## config.mk

```make
export PLATFORM = asap7
export DESIGN_NAME = pc_stack_unit
export DESIGN_NICKNAME = d
export VERILOG_FILES = /design/src/rtl/pc_stack_unit.sv
export SDC_FILE = /design/constraint.sdc
export NUM_CORES = 1
export LEC_CHECK = 0
export ABC_AREA = 1
export BUFFER_PORTS_ARGS = -buffer_cell BUFx4_ASAP7_75t_R
export CAP_MARGIN = 20
export CORE_AREA = 1 1 9.6 9.8
export CORNER = WC
export CTS_BUF_LIST = BUFx16f_ASAP7_75t_R
export DETAILED_ROUTE_END_ITERATION = 7
export DIE_AREA = 0 0 10.6 10.8
export GPL_ROUTABILITY_DRIVEN = 0
export GPL_TIMING_DRIVEN = 0
export HOLD_SLACK_MARGIN = 10.0
export PLACE_DENSITY = 0.78
export SYNTH_ARGS = -nofsm -noshare
export SYNTH_HDL_FRONTEND = slang
export SYNTH_SLANG_ARGS = --single-unit
```

## constraint.sdc

```tcl
# times in ps, capacitances in fF
create_clock -name clk -period 440 [get_ports clk]
set_clock_uncertainty 5 [all_clocks]
set_input_delay 110 -clock clk [delete_from_list [all_inputs] [get_ports clk]]
set_output_delay 110 -clock clk [all_outputs]
set_load 2 [all_outputs]
```

## src/rtl/pc_stack_unit.sv

```systemverilog
// ----------------------------------------------------------------------------
// pc_stack_unit
//   Program-counter sequencer with an optional circular return-address stack.
//   Next-PC modes: SEQ (pc+STEP), BRANCH (pc+signed offset), JUMP (target),
//   CALL (push pc+STEP, go to target), RET (pop into pc). Codes 5-7 act as SEQ.
//
//   Build option: define PC_RAS_EN to include the return-address stack.
//   Without it, CALL acts as JUMP, RET acts as SEQ and the stack flags are
//   tied to their empty/no-error values.
//
// Ports
//   clk        in   rising-edge clock
//   rst_n      in   synchronous active-low reset (priority over everything)
//   stall      in   1 holds PC, stack contents, occupancy and error flag
//   sel[2:0]   in   next-PC mode
//   offset     in   signed branch displacement (WIDTH)
//   target     in   absolute JUMP/CALL address (WIDTH)
//   pc_count   out  registered current PC
//   pc_plus    out  pc_count + STEP (combinational)
//   ras_full   out  stack holds RAS_DEPTH entries
//   ras_empty  out  stack holds no entries
//   ras_err    out  sticky overflow/underflow flag
// ----------------------------------------------------------------------------
module pc_stack_unit #(
    parameter int unsigned           WIDTH        = 16,
    parameter int unsigned           STEP         = 2,
    parameter int unsigned           RAS_DEPTH    = 4,
    parameter logic [WIDTH-1:0]      RESET_VECTOR = '0
) (
    input  logic             clk,
    input  logic             rst_n,
    input  logic             stall,
    input  logic [2:0]       sel,
    input  logic [WIDTH-1:0] offset,
    input  logic [WIDTH-1:0] target,
    output logic [WIDTH-1:0] pc_count,
    output logic [WIDTH-1:0] pc_plus,
    output logic             ras_full,
    output logic             ras_empty,
    output logic             ras_err
);

    typedef enum logic [2:0] {
        SEL_SEQ    = 3'd0,
        SEL_BRANCH = 3'd1,
        SEL_JUMP   = 3'd2,
        SEL_CALL   = 3'd3,
        SEL_RET    = 3'd4
    } sel_e;

    localparam logic [WIDTH-1:0] STEP_W = WIDTH'(STEP);

    logic [WIDTH-1:0] r_pc;
    logic [WIDTH-1:0] w_pc_plus;
    logic [WIDTH-1:0] w_next_pc;
    sel_e             w_sel;

    assign w_sel     = sel_e'(sel);
    assign w_pc_plus = r_pc + STEP_W;
    assign pc_count  = r_pc;
    assign pc_plus   = w_pc_plus;

`ifdef PC_RAS_EN
    localparam int unsigned PW = $clog2(RAS_DEPTH);
    localparam int unsigned CW = PW + 1;
    localparam logic [CW-1:0] DEPTH_C = CW'(RAS_DEPTH);

    logic [WIDTH-1:0] r_stack [RAS_DEPTH];
    logic [PW-1:0]    r_wp;      // next write slot; r_wp-1 is top of stack
    logic [CW-1:0]    r_occ;
    logic             r_err;
    logic [PW-1:0]    w_top;
    logic             w_push;
    logic             w_pop;
    logic             w_under;
    logic             w_full;
    logic             w_empty;

    assign w_top   = r_wp - PW'(1);
    assign w_full  = (r_occ == DEPTH_C);
    assign w_empty = (r_occ == '0);

    always_comb begin
        w_next_pc = w_pc_plus;
        w_push    = 1'b0;
        w_pop     = 1'b0;
        w_under   = 1'b0;
        case (w_sel)
            SEL_BRANCH: w_next_pc = r_pc + offset;
            SEL_JUMP:   w_next_pc = target;
            SEL_CALL: begin
                w_next_pc = target;
                w_push    = 1'b1;
            end
            SEL_RET: begin
                if (!w_empty) begin
                    w_next_pc = r_stack[w_top];
                    w_pop     = 1'b1;
                end else begin
                    w_under = 1'b1;
                end
            end
            default: w_next_pc = w_pc_plus;
        endcase
    end

    always_ff @(posedge clk) begin
        if (!rst_n) begin
            r_pc  <= RESET_VECTOR;
            r_wp  <= '0;
            r_occ <= '0;
            r_err <= 1'b0;
        end else if (!stall) begin
            r_pc <= w_next_pc;
            if (w_push) begin
                // When full, the write slot wraps onto the oldest entry, so
                // advancing the pointer alone implements the overwrite.
                r_wp <= r_wp + PW'(1);
                if (w_full) r_err <= 1'b1;
                else        r_occ <= r_occ + CW'(1);
            end else if (w_pop) begin
                r_wp  <= w_top;
                r_occ <= r_occ - CW'(1);
            end else if (w_under) begin
                r_err <= 1'b1;
            end
        end
    end

    // Stack contents are not reset; occupancy guards every read.
    always_ff @(posedge clk) begin
        if (rst_n && !stall && w_push) begin
            r_stack[r_wp] <= w_pc_plus;
        end
    end

    assign ras_full  = w_full;
    assign ras_empty = w_empty;
    assign ras_err   = r_err;
`else
    always_comb begin
        w_next_pc = w_pc_plus;
        case (w_sel)
            SEL_BRANCH: w_next_pc = r_pc + offset;
            SEL_JUMP:   w_next_pc = target;
            SEL_CALL:   w_next_pc = target;
            default:    w_next_pc = w_pc_plus;
        endcase
    end

    always_ff @(posedge clk) begin
        if (!rst_n) begin
            r_pc <= RESET_VECTOR;
        end else if (!stall) begin
            r_pc <= w_next_pc;
        end
    end

    assign ras_full  = 1'b0;
    assign ras_empty = 1'b1;
    assign ras_err   = 1'b0;
`endif

endmodule

```

==> results of run 1 <==
kinds of logic after synthesis:
| logic type | Yosys count | synth area share [%] |
|---|---|---|
| other | 2 | 0.2475 |
| DFF | 16 | 13.20 |
| buffers and inverters | 65 | 10.56 |
| adders and majority gates | 1 | 0.5776 |
| xor gates and xnor gates | 24 | 10.89 |
| AOI/OAI and AO/OA | 117 | 39.11 |
| and+or+nand+nor | 93 | 25.41 |
repair_timing:
action | CTS | global route
setup endpoints to repair | 16 | 22
pin swaps | 13 | 30
setup buffers | 23 | 21
resized for setup | 25 | 23
cell usage in the layout, fill, tap and decap left out, types with 2 or more instances in the layout:
master	n
AND2x2	6
AND3x1	2
AO21x1	18
AO221x1	4
AOI211x1	4
AOI21x1	47
AOI221x1	6
BUFx16f	3
BUFx2	41
BUFx3	8
BUFx4	58
BUFx6f	20
DFFHQNx1	16
INVx1	36
INVx2	13
NAND2x1	30
NAND2x2	5
NOR2x1	34
NOR2x2	6
NOR3x1	3
OA21x2	14
OAI21x1	21
OR2x2	3
TIELOx1	2
XNOR2x2	2
XOR2x2	22
worst min path at each step:
stage	from	slack, ps	depth (start not counted)	to
CTS	pc_count[9]$_SDFFE_PN0N_	109	2	pc_count[9]$_SDFFE_PN0N_
floorplan	pc_count[3]$_SDFFE_PN0N_	92	1	pc_count[3]$_SDFFE_PN0N_
detailed placement	pc_count[3]$_SDFFE_PN0N_	96	1	pc_count[3]$_SDFFE_PN0N_
finish	target[10]	108	3	pc_count[10]$_SDFFE_PN0N_
global route	target[10]	111	3	pc_count[10]$_SDFFE_PN0N_
global placement	pc_count[3]$_SDFFE_PN0N_	97	1	pc_count[3]$_SDFFE_PN0N_
critical path: stages (launching register included):
cell and delay (ps):
DFFHQNx1 85, BUFx6f 35, NOR2x2 18, NAND2x2 27
NOR3x2 32, NAND2x2 33, NOR2x2 24, AOI21x1 28
NOR2x2 23, BUFx6f 29
stage by stage:
step / hold WS (ps) / utilization, % / setup WS (ps) / setup TNS (ps)
6_report: 108.2 / 67.62 / -61.78 / -832.5
4_1_cts: 109.3 / 64.83 / -62.06 / -722.2
3_3_place_gp: 96.93 / 59.97 / -86.39 / -453.5
2_1_floorplan: 92.11 / - / -16.92 / -34.08
3_5_place_dp: 96.15 / 59.97 / -92.10 / -496.1
5_1_grt: 110.8 / 67.62 / -74.37 / -1088
routing by layer:
layer	vias up	routed length [µm]	track usage [%]
M3	206	447	20.24
M4	24	93	3.708
M2	1668	327	19.69
M5	0	22	1.321
M6	0	0	0
M1	1266	-	-
M7	-	0	0
power by group through the flow:
stage | clock, mW | combinational, mW | sequential [mW]
2_1_floorplan | 0 | 0.0634 | 0.0407
5_1_grt | 0.0542 | 0.103 | 0.0400
3_5_place_dp | 0 | 0.0871 | 0.0410
6_report | 0.0531 | 0.0989 | 0.0398
4_1_cts | 0.0527 | 0.0934 | 0.0398
3_3_place_gp | 0 | 0.0864 | 0.0410
layout make-up:
type                       count  area (µm²)  area share, %
multi-input combinational    235       27.26          54.69
timing repair buffer         111       11.11          22.29
tap                           64       1.866          3.744
sequential                    16       4.666          9.359
clock buffer                   3      0.9623          1.930
tie                            3      0.1312         0.2632
clock inverter                 1     0.05832         0.1170
buffer                        16       1.414          2.837
inverter                      49       2.377          4.767
==> summary.md, run 1 <==
| Metric | Value |
|---|---|
| Slew at the pin closest to its max-slew limit | 111.6 ps |
| Worst-path clk slew | 15 ps |
| Core ar. | 73.72 µm² |
| Overall power consumption | 0.1919 mW |
| Final ANT Viol Nets | 0 |
| Hold Vio Cnt, Final | 0 |
| Fillers | 384 |
| DRC viols | 0 |
| Hold Crit Class | in -> reg |
| Reg2reg setup slack | -33 ps |
| Most used flip-flop cell after synthesis | DFFHQNx1 |
| Inserted Diodes | 0 |
| First-pass GRT wire length | 1366 µm |
| R2R Path Start | pc_count[1]$_SDFFE_PN0N_ |
| Mapped Avg Cell Area | 0.1111 µm² |
| Top cell type's share of synthesized area | 15.51% |
| DRT Pass-1 Iters | 3 |
| Register area share after synthesis | 13.20% |
| Port bufs | 68 |
| Crit. End Element | primary output |
| Max reg flops | 16 |
| Startpoint type of the worst setup path | flop |
| Reg2reg path depth | 12 |
| Die Ht | 10.80 µm |
| Area Overhead vs Synth | 41.05% |
| Most frequent cell after synthesis | AOI21x1 |
| Num ports | 73 |
| Gate power share | 51.6% |
| Crit share post-route | 114.0% |
| Crit path time final | 501.8 ps |
| Share of cells above drive strength 1 | 47.24% |
| Setup Viol. Count Final | 23 |
| Pwr/cell area | 3849 mW/mm² |
| Crit path from | pc_count[1]$_SDFFE_PN0N_ |
| Async S/R FF share, synth | 0% |
| Fmax | 1993 MHz |
| Mapped Area | 35.34 µm² |
| Largest net degree at the start of global routing | 11 |
| Layout Cells excl Fill | 498 |
| Per-cell routed wire length | 1.787 µm |
| Vias per Instance | 6.353 |
| Ranking of synthesized cells by area | AOI21x1, DFFHQNx1, XOR2x2, NOR2x1, NAND2x1 |
| Hold Buf Count CTS | 0 |
| Slew Limit Fails | 0 |
| Grt total ovfl | 0 |
| Die Wd | 10.60 µm |
| Design area | 49.85 µm² |
| Synthesized flop and latch total | 16 |
| TritonCTS buffer count | 3 |
| Most frequent cells after synthesis | AOI21x1, INVx1, NOR2x1, NAND2x1, XOR2x2 |
| DP HPWL | 691.1 µm |
| Rows | 32 |
| Worst IR Drop VDD | 2836 µV |
| Max-cap violations | 0 |
| Status | complete, but fails checks |
| Layout net count | 474 |
| Req. time, crit path | 325 ps |
| Critical Path Sink | pc_plus[15] |
| Switching power total | 0.06904 mW |
| Pint | 0.1221 mW |
| Gr usage total | 9.334% |
| TritonCTS clock tree | built |
| RSZ-0062 raised after global routing | yes |
| Seq pwr share | 20.8% |
| Skew-Pair Late Insertion Delay | 50 ps |
| CTS root buf | BUFx16f |
| Critical Path AT | 387 ps |
| Area post-placement | 44.21 µm² |
| Synth Warn # | 1 |
| Initial core utilization | 47.94% |
| Via count | 3,164 |
| Final setup margin | -61.78 ps |
| Clk buf depth | 2 |
| Htree depth | 1 |
| Clock power frac | 27.7% |
| Area leader, netlist | AOI21x1 |
| Clock sink total | 16 |
| Number of library cell types mapped by synthesis | 32 |
| Leak | 668.3 nW |
| Final WL | 890 µm |
| Reg2reg end | pc_count[14]$_SDFFE_PN0N_ |
| Failing checks | setup timing |
| Synth Instances | 318 |
| CP max FO | 4 |
| DR iter-0 viols | 56 |
| Relative slew slack | 65.12% |
| Placed Cells | 451 |
| Full die area | 114.5 µm² |
| CP Class | reg -> out |
| Switching Share | 35.98% |
| Vias in the first global route | 2,980 |
No activity file was read; power rests on OpenSTA's default activity.
==> inputs of run 2 (changes only) <==
==> constraint.sdc (replaced) <==
# times in ps, capacitances in fF
create_clock -name clk -period 405 [get_ports clk]
set_clock_uncertainty 5 [all_clocks]
set_input_delay 101.25 -clock clk [delete_from_list [all_inputs] [get_ports clk]]
set_output_delay 101.25 -clock clk [all_outputs]
set_load 2 [all_outputs]
==> summary.md, run 2 (same netlist as run 1, synthesis figures left out) <==
| Metric | Value |
|---|---|
| TritonCTS buffer count | 3 |
| DP HPWL | 703.8 µm |
| Status | complete, but fails checks |
| Via count | 3,189 |
| Startpoint type of the worst setup path | flop |
| Port bufs | 68 |
| Register area | 4.666 µm² |
| Overall power consumption | 0.2083 mW |
| Hold_ws | 98.75 ps |
| Worst slack at placement | -102.3 ps |
| Fmax | 2016 MHz |
| Die Wd | 10.60 µm |
| Design area | 49.37 µm² |
| Clk buf depth | 2 |
| Initial core utilization | 47.94% |
| Share of cells above drive strength 1 | 47.32% |
| Worst-path clk slew | 15 ps |
| Hold Vio Cnt, Final | 0 |
| Footprint of the multi-input gates | 27.38 µm² |
| RSZ-0062 raised after global routing | yes |
| TNS Setup | -1317 ps |
| Leak | 651.5 nW |
| Final WL | 905 µm |
| Crit share post-route | 122.5% |
| Final ANT Viol Nets | 0 |
| DRC viols | 0 |
| Largest net degree at the start of global routing | 11 |
| Full die area | 114.5 µm² |
| DR iter-0 viols | 22 |
| Core ar. | 73.72 µm² |
| Slew at the pin closest to its max-slew limit | 121.3 ps |
| Crit. End Element | primary output |
| Grt total ovfl | 0 |
| Hold_sp | target[6] |
| Final setup margin | -91.10 ps |
| Hold Crit Class | in -> reg |
| Core Util, Final | 66.97% |
| CP Class | reg -> out |
| Req. time, crit path | 299 ps |
| Area post-placement | 44.26 µm² |
| Max-cap violations | 0 |
| Setup Viol. Count Final | 26 |
| First-pass GRT wire length | 1419 µm |
| Layout Cells excl Fill | 493 |
| Inserted Diodes | 0 |
| Crit path from | pc_count[1]$_SDFFE_PN0N_ |
| Rows | 32 |
| Slew Limit Fails | 0 |
| Critical Path AT | 390 ps |
| Per-cell routed wire length | 1.836 µm |
| Vias in the first global route | 3,048 |
| Worst IR Drop VDD | 2517 µV |
| Max reg flops | 16 |
| Skew-Pair Late Insertion Delay | 51 ps |
| Area Overhead vs Synth | 39.69% |
| Gr usage total | 9.674% |
| CTS root buf | BUFx16f |
| Relative slew slack | 62.09% |
| Crit path time final | 496.1 ps |
| CP max FO | 4 |
| DRT Pass-1 Iters | 3 |
| Die Ht | 10.80 µm |
| Placed Cells | 451 |
| R2R Path Start | pc_count[1]$_SDFFE_PN0N_ |
| Num ports | 73 |
| Most frequent cells in the layout | BUFx4, AOI21x1, BUFx2 |
| TritonCTS clock tree | built |
| Vias per Instance | 6.469 |
| Most common cell after layout, fill and taps aside | BUFx4 |
| Pwr/cell area | 4219 mW/mm² |
| Fillers | 389 |
| Clock sink total | 16 |
| Layout net count | 469 |
| Failing checks | setup timing |
| Htree depth | 1 |
[run 2: changes by cell type in the layout (fill, tap and decap cells not counted), sizes merged]
cell | before | now
BUF | 130 | 125
[run 2: layer usage]
metal | share of wire, % | up-vias | wire length, µm | track usage [%]
M7 | 0 | - | 0 | 0
M2 | 35 | 1706 | 317 | 19.50
M4 | 9.9 | 27 | 90 | 3.422
M1 | - | 1256 | - | -
M6 | 0 | 0 | 0 | 0
M3 | 53 | 200 | 480 | 22.29
M5 | 1.8 | 0 | 16 | 1.095
[run 2: power by group]
group          internal [mW]  total, mW  leakage, nW  switching, mW
clock network         0.0405     0.0578         21.9         0.0173
registers             0.0406     0.0434         44.9        0.00274
logic                 0.0508      0.107          585         0.0557
[run 2: area by class of cell]
cell class                 count  share of cell area [%]
clock buffer                   3                   1.949
inverter                      49                   4.903
clock inverter                 1                  0.1181
timing repair buffer         107                   21.50
tap                           64                   3.780
tie                            3                  0.2658
multi-input combinational    235                   55.46
buffer                        15                   2.569
sequential                    16                   9.451
[run 2: path summary, 6_finish.rpt]
kind | slack [ps] | end | depth (start not counted)
worst max-delay path | -91 | pc_plus[15] | 8
worst min-delay path | 99 | pc_count[6]$_SDFFE_PN0N_ | 3
worst max register to register | -48 | pc_count[10]$_SDFFE_PN0N_ | 10
worst min register to register | 112 | pc_count[9]$_SDFFE_PN0N_ | 2
[run 2: worst max-delay path, cell delays in order (launching register included)]
cell      delay [ps]
DFFHQNx1          99
NOR2x2            35
NAND2x2           31
NOR3x2            33
NAND2x2           34
NOR2x2            24
AOI21x1           28
NOR2x2            22
BUFx6f            29
[run 2: what timing repair did]
action	4_1_cts	5_1_grt
cloned	0	0
endpoints found under the setup margin	18	29
hold buffers	0	0
setup buffers	23	18
pin swaps	16	26
gates resized for setup	20	32
==> inputs of run 3 (changes only) <==
--- a/config.mk
+++ b/config.mk
@@ -8,15 +8,16 @@
 export ABC_AREA = 1
 export BUFFER_PORTS_ARGS = -buffer_cell BUFx4_ASAP7_75t_R
 export CAP_MARGIN = 20
-export CORE_AREA = 1 1 9.6 9.8
+export CORE_AREA = 0.5 0.5 9.1 9.3
 export CORNER = WC
 export CTS_BUF_LIST = BUFx16f_ASAP7_75t_R
 export DETAILED_ROUTE_END_ITERATION = 7
-export DIE_AREA = 0 0 10.6 10.8
+export DIE_AREA = 0 0 9.6 9.8
 export GPL_ROUTABILITY_DRIVEN = 0
 export GPL_TIMING_DRIVEN = 0
 export HOLD_SLACK_MARGIN = 10.0
 export PLACE_DENSITY = 0.78
+export RECOVER_POWER = 50
 export SYNTH_ARGS = -nofsm -noshare
 export SYNTH_HDL_FRONTEND = slang
 export SYNTH_SLANG_ARGS = --single-unit
==> summary.md, run 3 (same netlist as run 1, synthesis figures left out) <==
| Metric | Value |
|---|---|
| Status | complete, but fails checks |
| Failing checks | setup timing |
| Die Wd | 9.600 µm |
| Largest net degree at the start of global routing | 11 |
| DP HPWL | 644.2 µm |
| First-pass GRT wire length | 1323 µm |
| TritonCTS buffer count | 3 |
| Worst IR Drop VDD | 2399 µV |
| Crit path time final | 496.1 ps |
| Crit path from | pc_count[1]$_SDFFE_PN0N_ |
| Full die area | 94.08 µm² |
| Most frequent cells in the layout | BUFx4, AOI21x1, BUFx2 |
| TritonCTS clock tree | built |
| Skew-Pair Late Insertion Delay | 50 ps |
| Gr usage total | 11.00% |
| Initial core utilization | 47.94% |
| Leak | 684.4 nW |
| Die Ht | 9.800 µm |
| Vias per Instance | 6.252 |
| Slew Limit Fails | 0 |
| Hold Crit Class | in -> reg |
| Critical Path AT | 390 ps |
| Htree depth | 1 |
| Placed Cells | 451 |
| Crit. End Element | primary output |
| Setup Viol. Count Final | 29 |
| Clk buf depth | 2 |
| Startpoint type of the worst setup path | flop |
| Area post-placement | 44.26 µm² |
| Pwr/cell area | 4151 mW/mm² |
| Layout Cells excl Fill | 504 |
| CP Class | reg -> out |
| Reg2reg path depth | 13 |
| Critical Path Sink | pc_plus[12] |
| R2R Path Start | pc_count[1]$_SDFFE_PN0N_ |
| Crit share post-route | 122.5% |
| Req. time, crit path | 299 ps |
| Hold Vio Cnt, Final | 0 |
| Final setup margin | -91.12 ps |
| Max reg flops | 16 |
| Inserted Diodes | 0 |
| DRT Pass-1 Iters | 4 |
| Footprint of the multi-input gates | 27.51 µm² |
| Final WL | 879 µm |
| Relative slew slack | 60.02% |
| CTS root buf | BUFx16f |
| RSZ-0062 raised after global routing | yes |
| Max-cap violations | 0 |
| Per-cell routed wire length | 1.744 µm |
| Fmax | 2016 MHz |
| Num ports | 73 |
| Port bufs | 68 |
| Core ar. | 73.72 µm² |
| Via count | 3,151 |
| Reg2reg end | pc_count[14]$_SDFFE_PN0N_ |
| Share of cells above drive strength 1 | 48.41% |
| Fillers | 389 |
| Reg2reg setup slack | -68 ps |
| Final ANT Viol Nets | 0 |
| Vias in the first global route | 3,005 |
| Rows | 32 |
| Design area | 50.77 µm² |
| Slew at the pin closest to its max-slew limit | 127.9 ps |
| Grt total ovfl | 0 |
| CP max FO | 3 |
| Register area | 4.666 µm² |
| DRC viols | 0 |
| Clock sink total | 16 |
| Layout net count | 480 |
| Worst slack at placement | -96.37 ps |
| DR iter-0 viols | 35 |
| Worst-path clk slew | 15 ps |
| Area Overhead vs Synth | 43.65% |
| Most common cell after layout, fill and taps aside | BUFx4 |
run 3: cell type report:
| type | instances | area share (%) |
|---|---|---|
| clock buffers | 3 | 1.895 |
| well taps | 64 | 3.676 |
| repair buffers | 117 | 23.29 |
| flip-flops and latches | 16 | 9.190 |
| multi-input cells | 235 | 54.19 |
| tie cells | 3 | 0.2585 |
| clock inverters | 1 | 0.1149 |
| plain buffers | 16 | 2.757 |
| inverters | 49 | 4.624 |
run 3: critical path: stages (launching register included):
cell	delay, ps
DFFHQNx1	87
BUFx6f	35
NOR2x2	18
NAND2x2	26
NOR3x2	32
NAND2x2	31
BUFx3	35
XOR2x2	44
BUFx6f	29
run 3: repair_timing:
action                                  in CTS  in global routing
endpoints found under the setup margin      18                 28
cloned                                       0                  0
hold buffers                                 0                  0
setup buffers                               25                 25
gates resized for setup                     24                 35
pin swaps                                   23                 32
run 3: where the power goes:
group	switching [mW]	total [mW]	leakage (nW)	internal, mW
registers	0.00262	0.0433	44.9	0.0406
logic	0.0561	0.110	618	0.0533
clock network	0.0168	0.0574	21.9	0.0405
total	0.0756	0.211	684	0.134
run 3: per-stage QoR:
| stage | total power, mW | utilization (%) | hold slack [ps] | TNS (ps) |
|---|---|---|---|---|
| global placement | 0.1382 | 60.05 | 97.53 | -800.7 |
| floorplan | 0.1132 | - | 92.11 | -203.4 |
| detailed placement | 0.1390 | 60.05 | 95.75 | -847.6 |
| CTS | 0.2026 | 64.97 | 100.2 | -1231 |
| global route | 0.2168 | 68.87 | 101.0 | -2040 |
| finish | 0.2107 | 68.87 | 99.50 | -1852 |
run 3: layer usage:
metal	vias to the layer above	wire (µm)	global-route usage, %
M4	27	63	2.378
M5	0	11	0.9362
M1	1278	-	-
M3	153	491	25.04
M2	1693	312	24.02
M7	-	0	0
M6	0	0	0
run 3: worst min-delay path by stage:
| stage | start | to | slack [ps] | depth (start not counted) |
|---|---|---|---|---|
| after global placement | pc_count[3]$_SDFFE_PN0N_ | pc_count[3]$_SDFFE_PN0N_ | 98 | 1 |
| final | target[9] | pc_count[9]$_SDFFE_PN0N_ | 99 | 3 |
| after CTS | target[6] | pc_count[6]$_SDFFE_PN0N_ | 100 | 3 |
| after floorplan | pc_count[3]$_SDFFE_PN0N_ | pc_count[3]$_SDFFE_PN0N_ | 92 | 1 |
| after global routing | target[6] | pc_count[6]$_SDFFE_PN0N_ | 101 | 3 |
| after detailed placement | pc_count[3]$_SDFFE_PN0N_ | pc_count[3]$_SDFFE_PN0N_ | 96 | 1 |
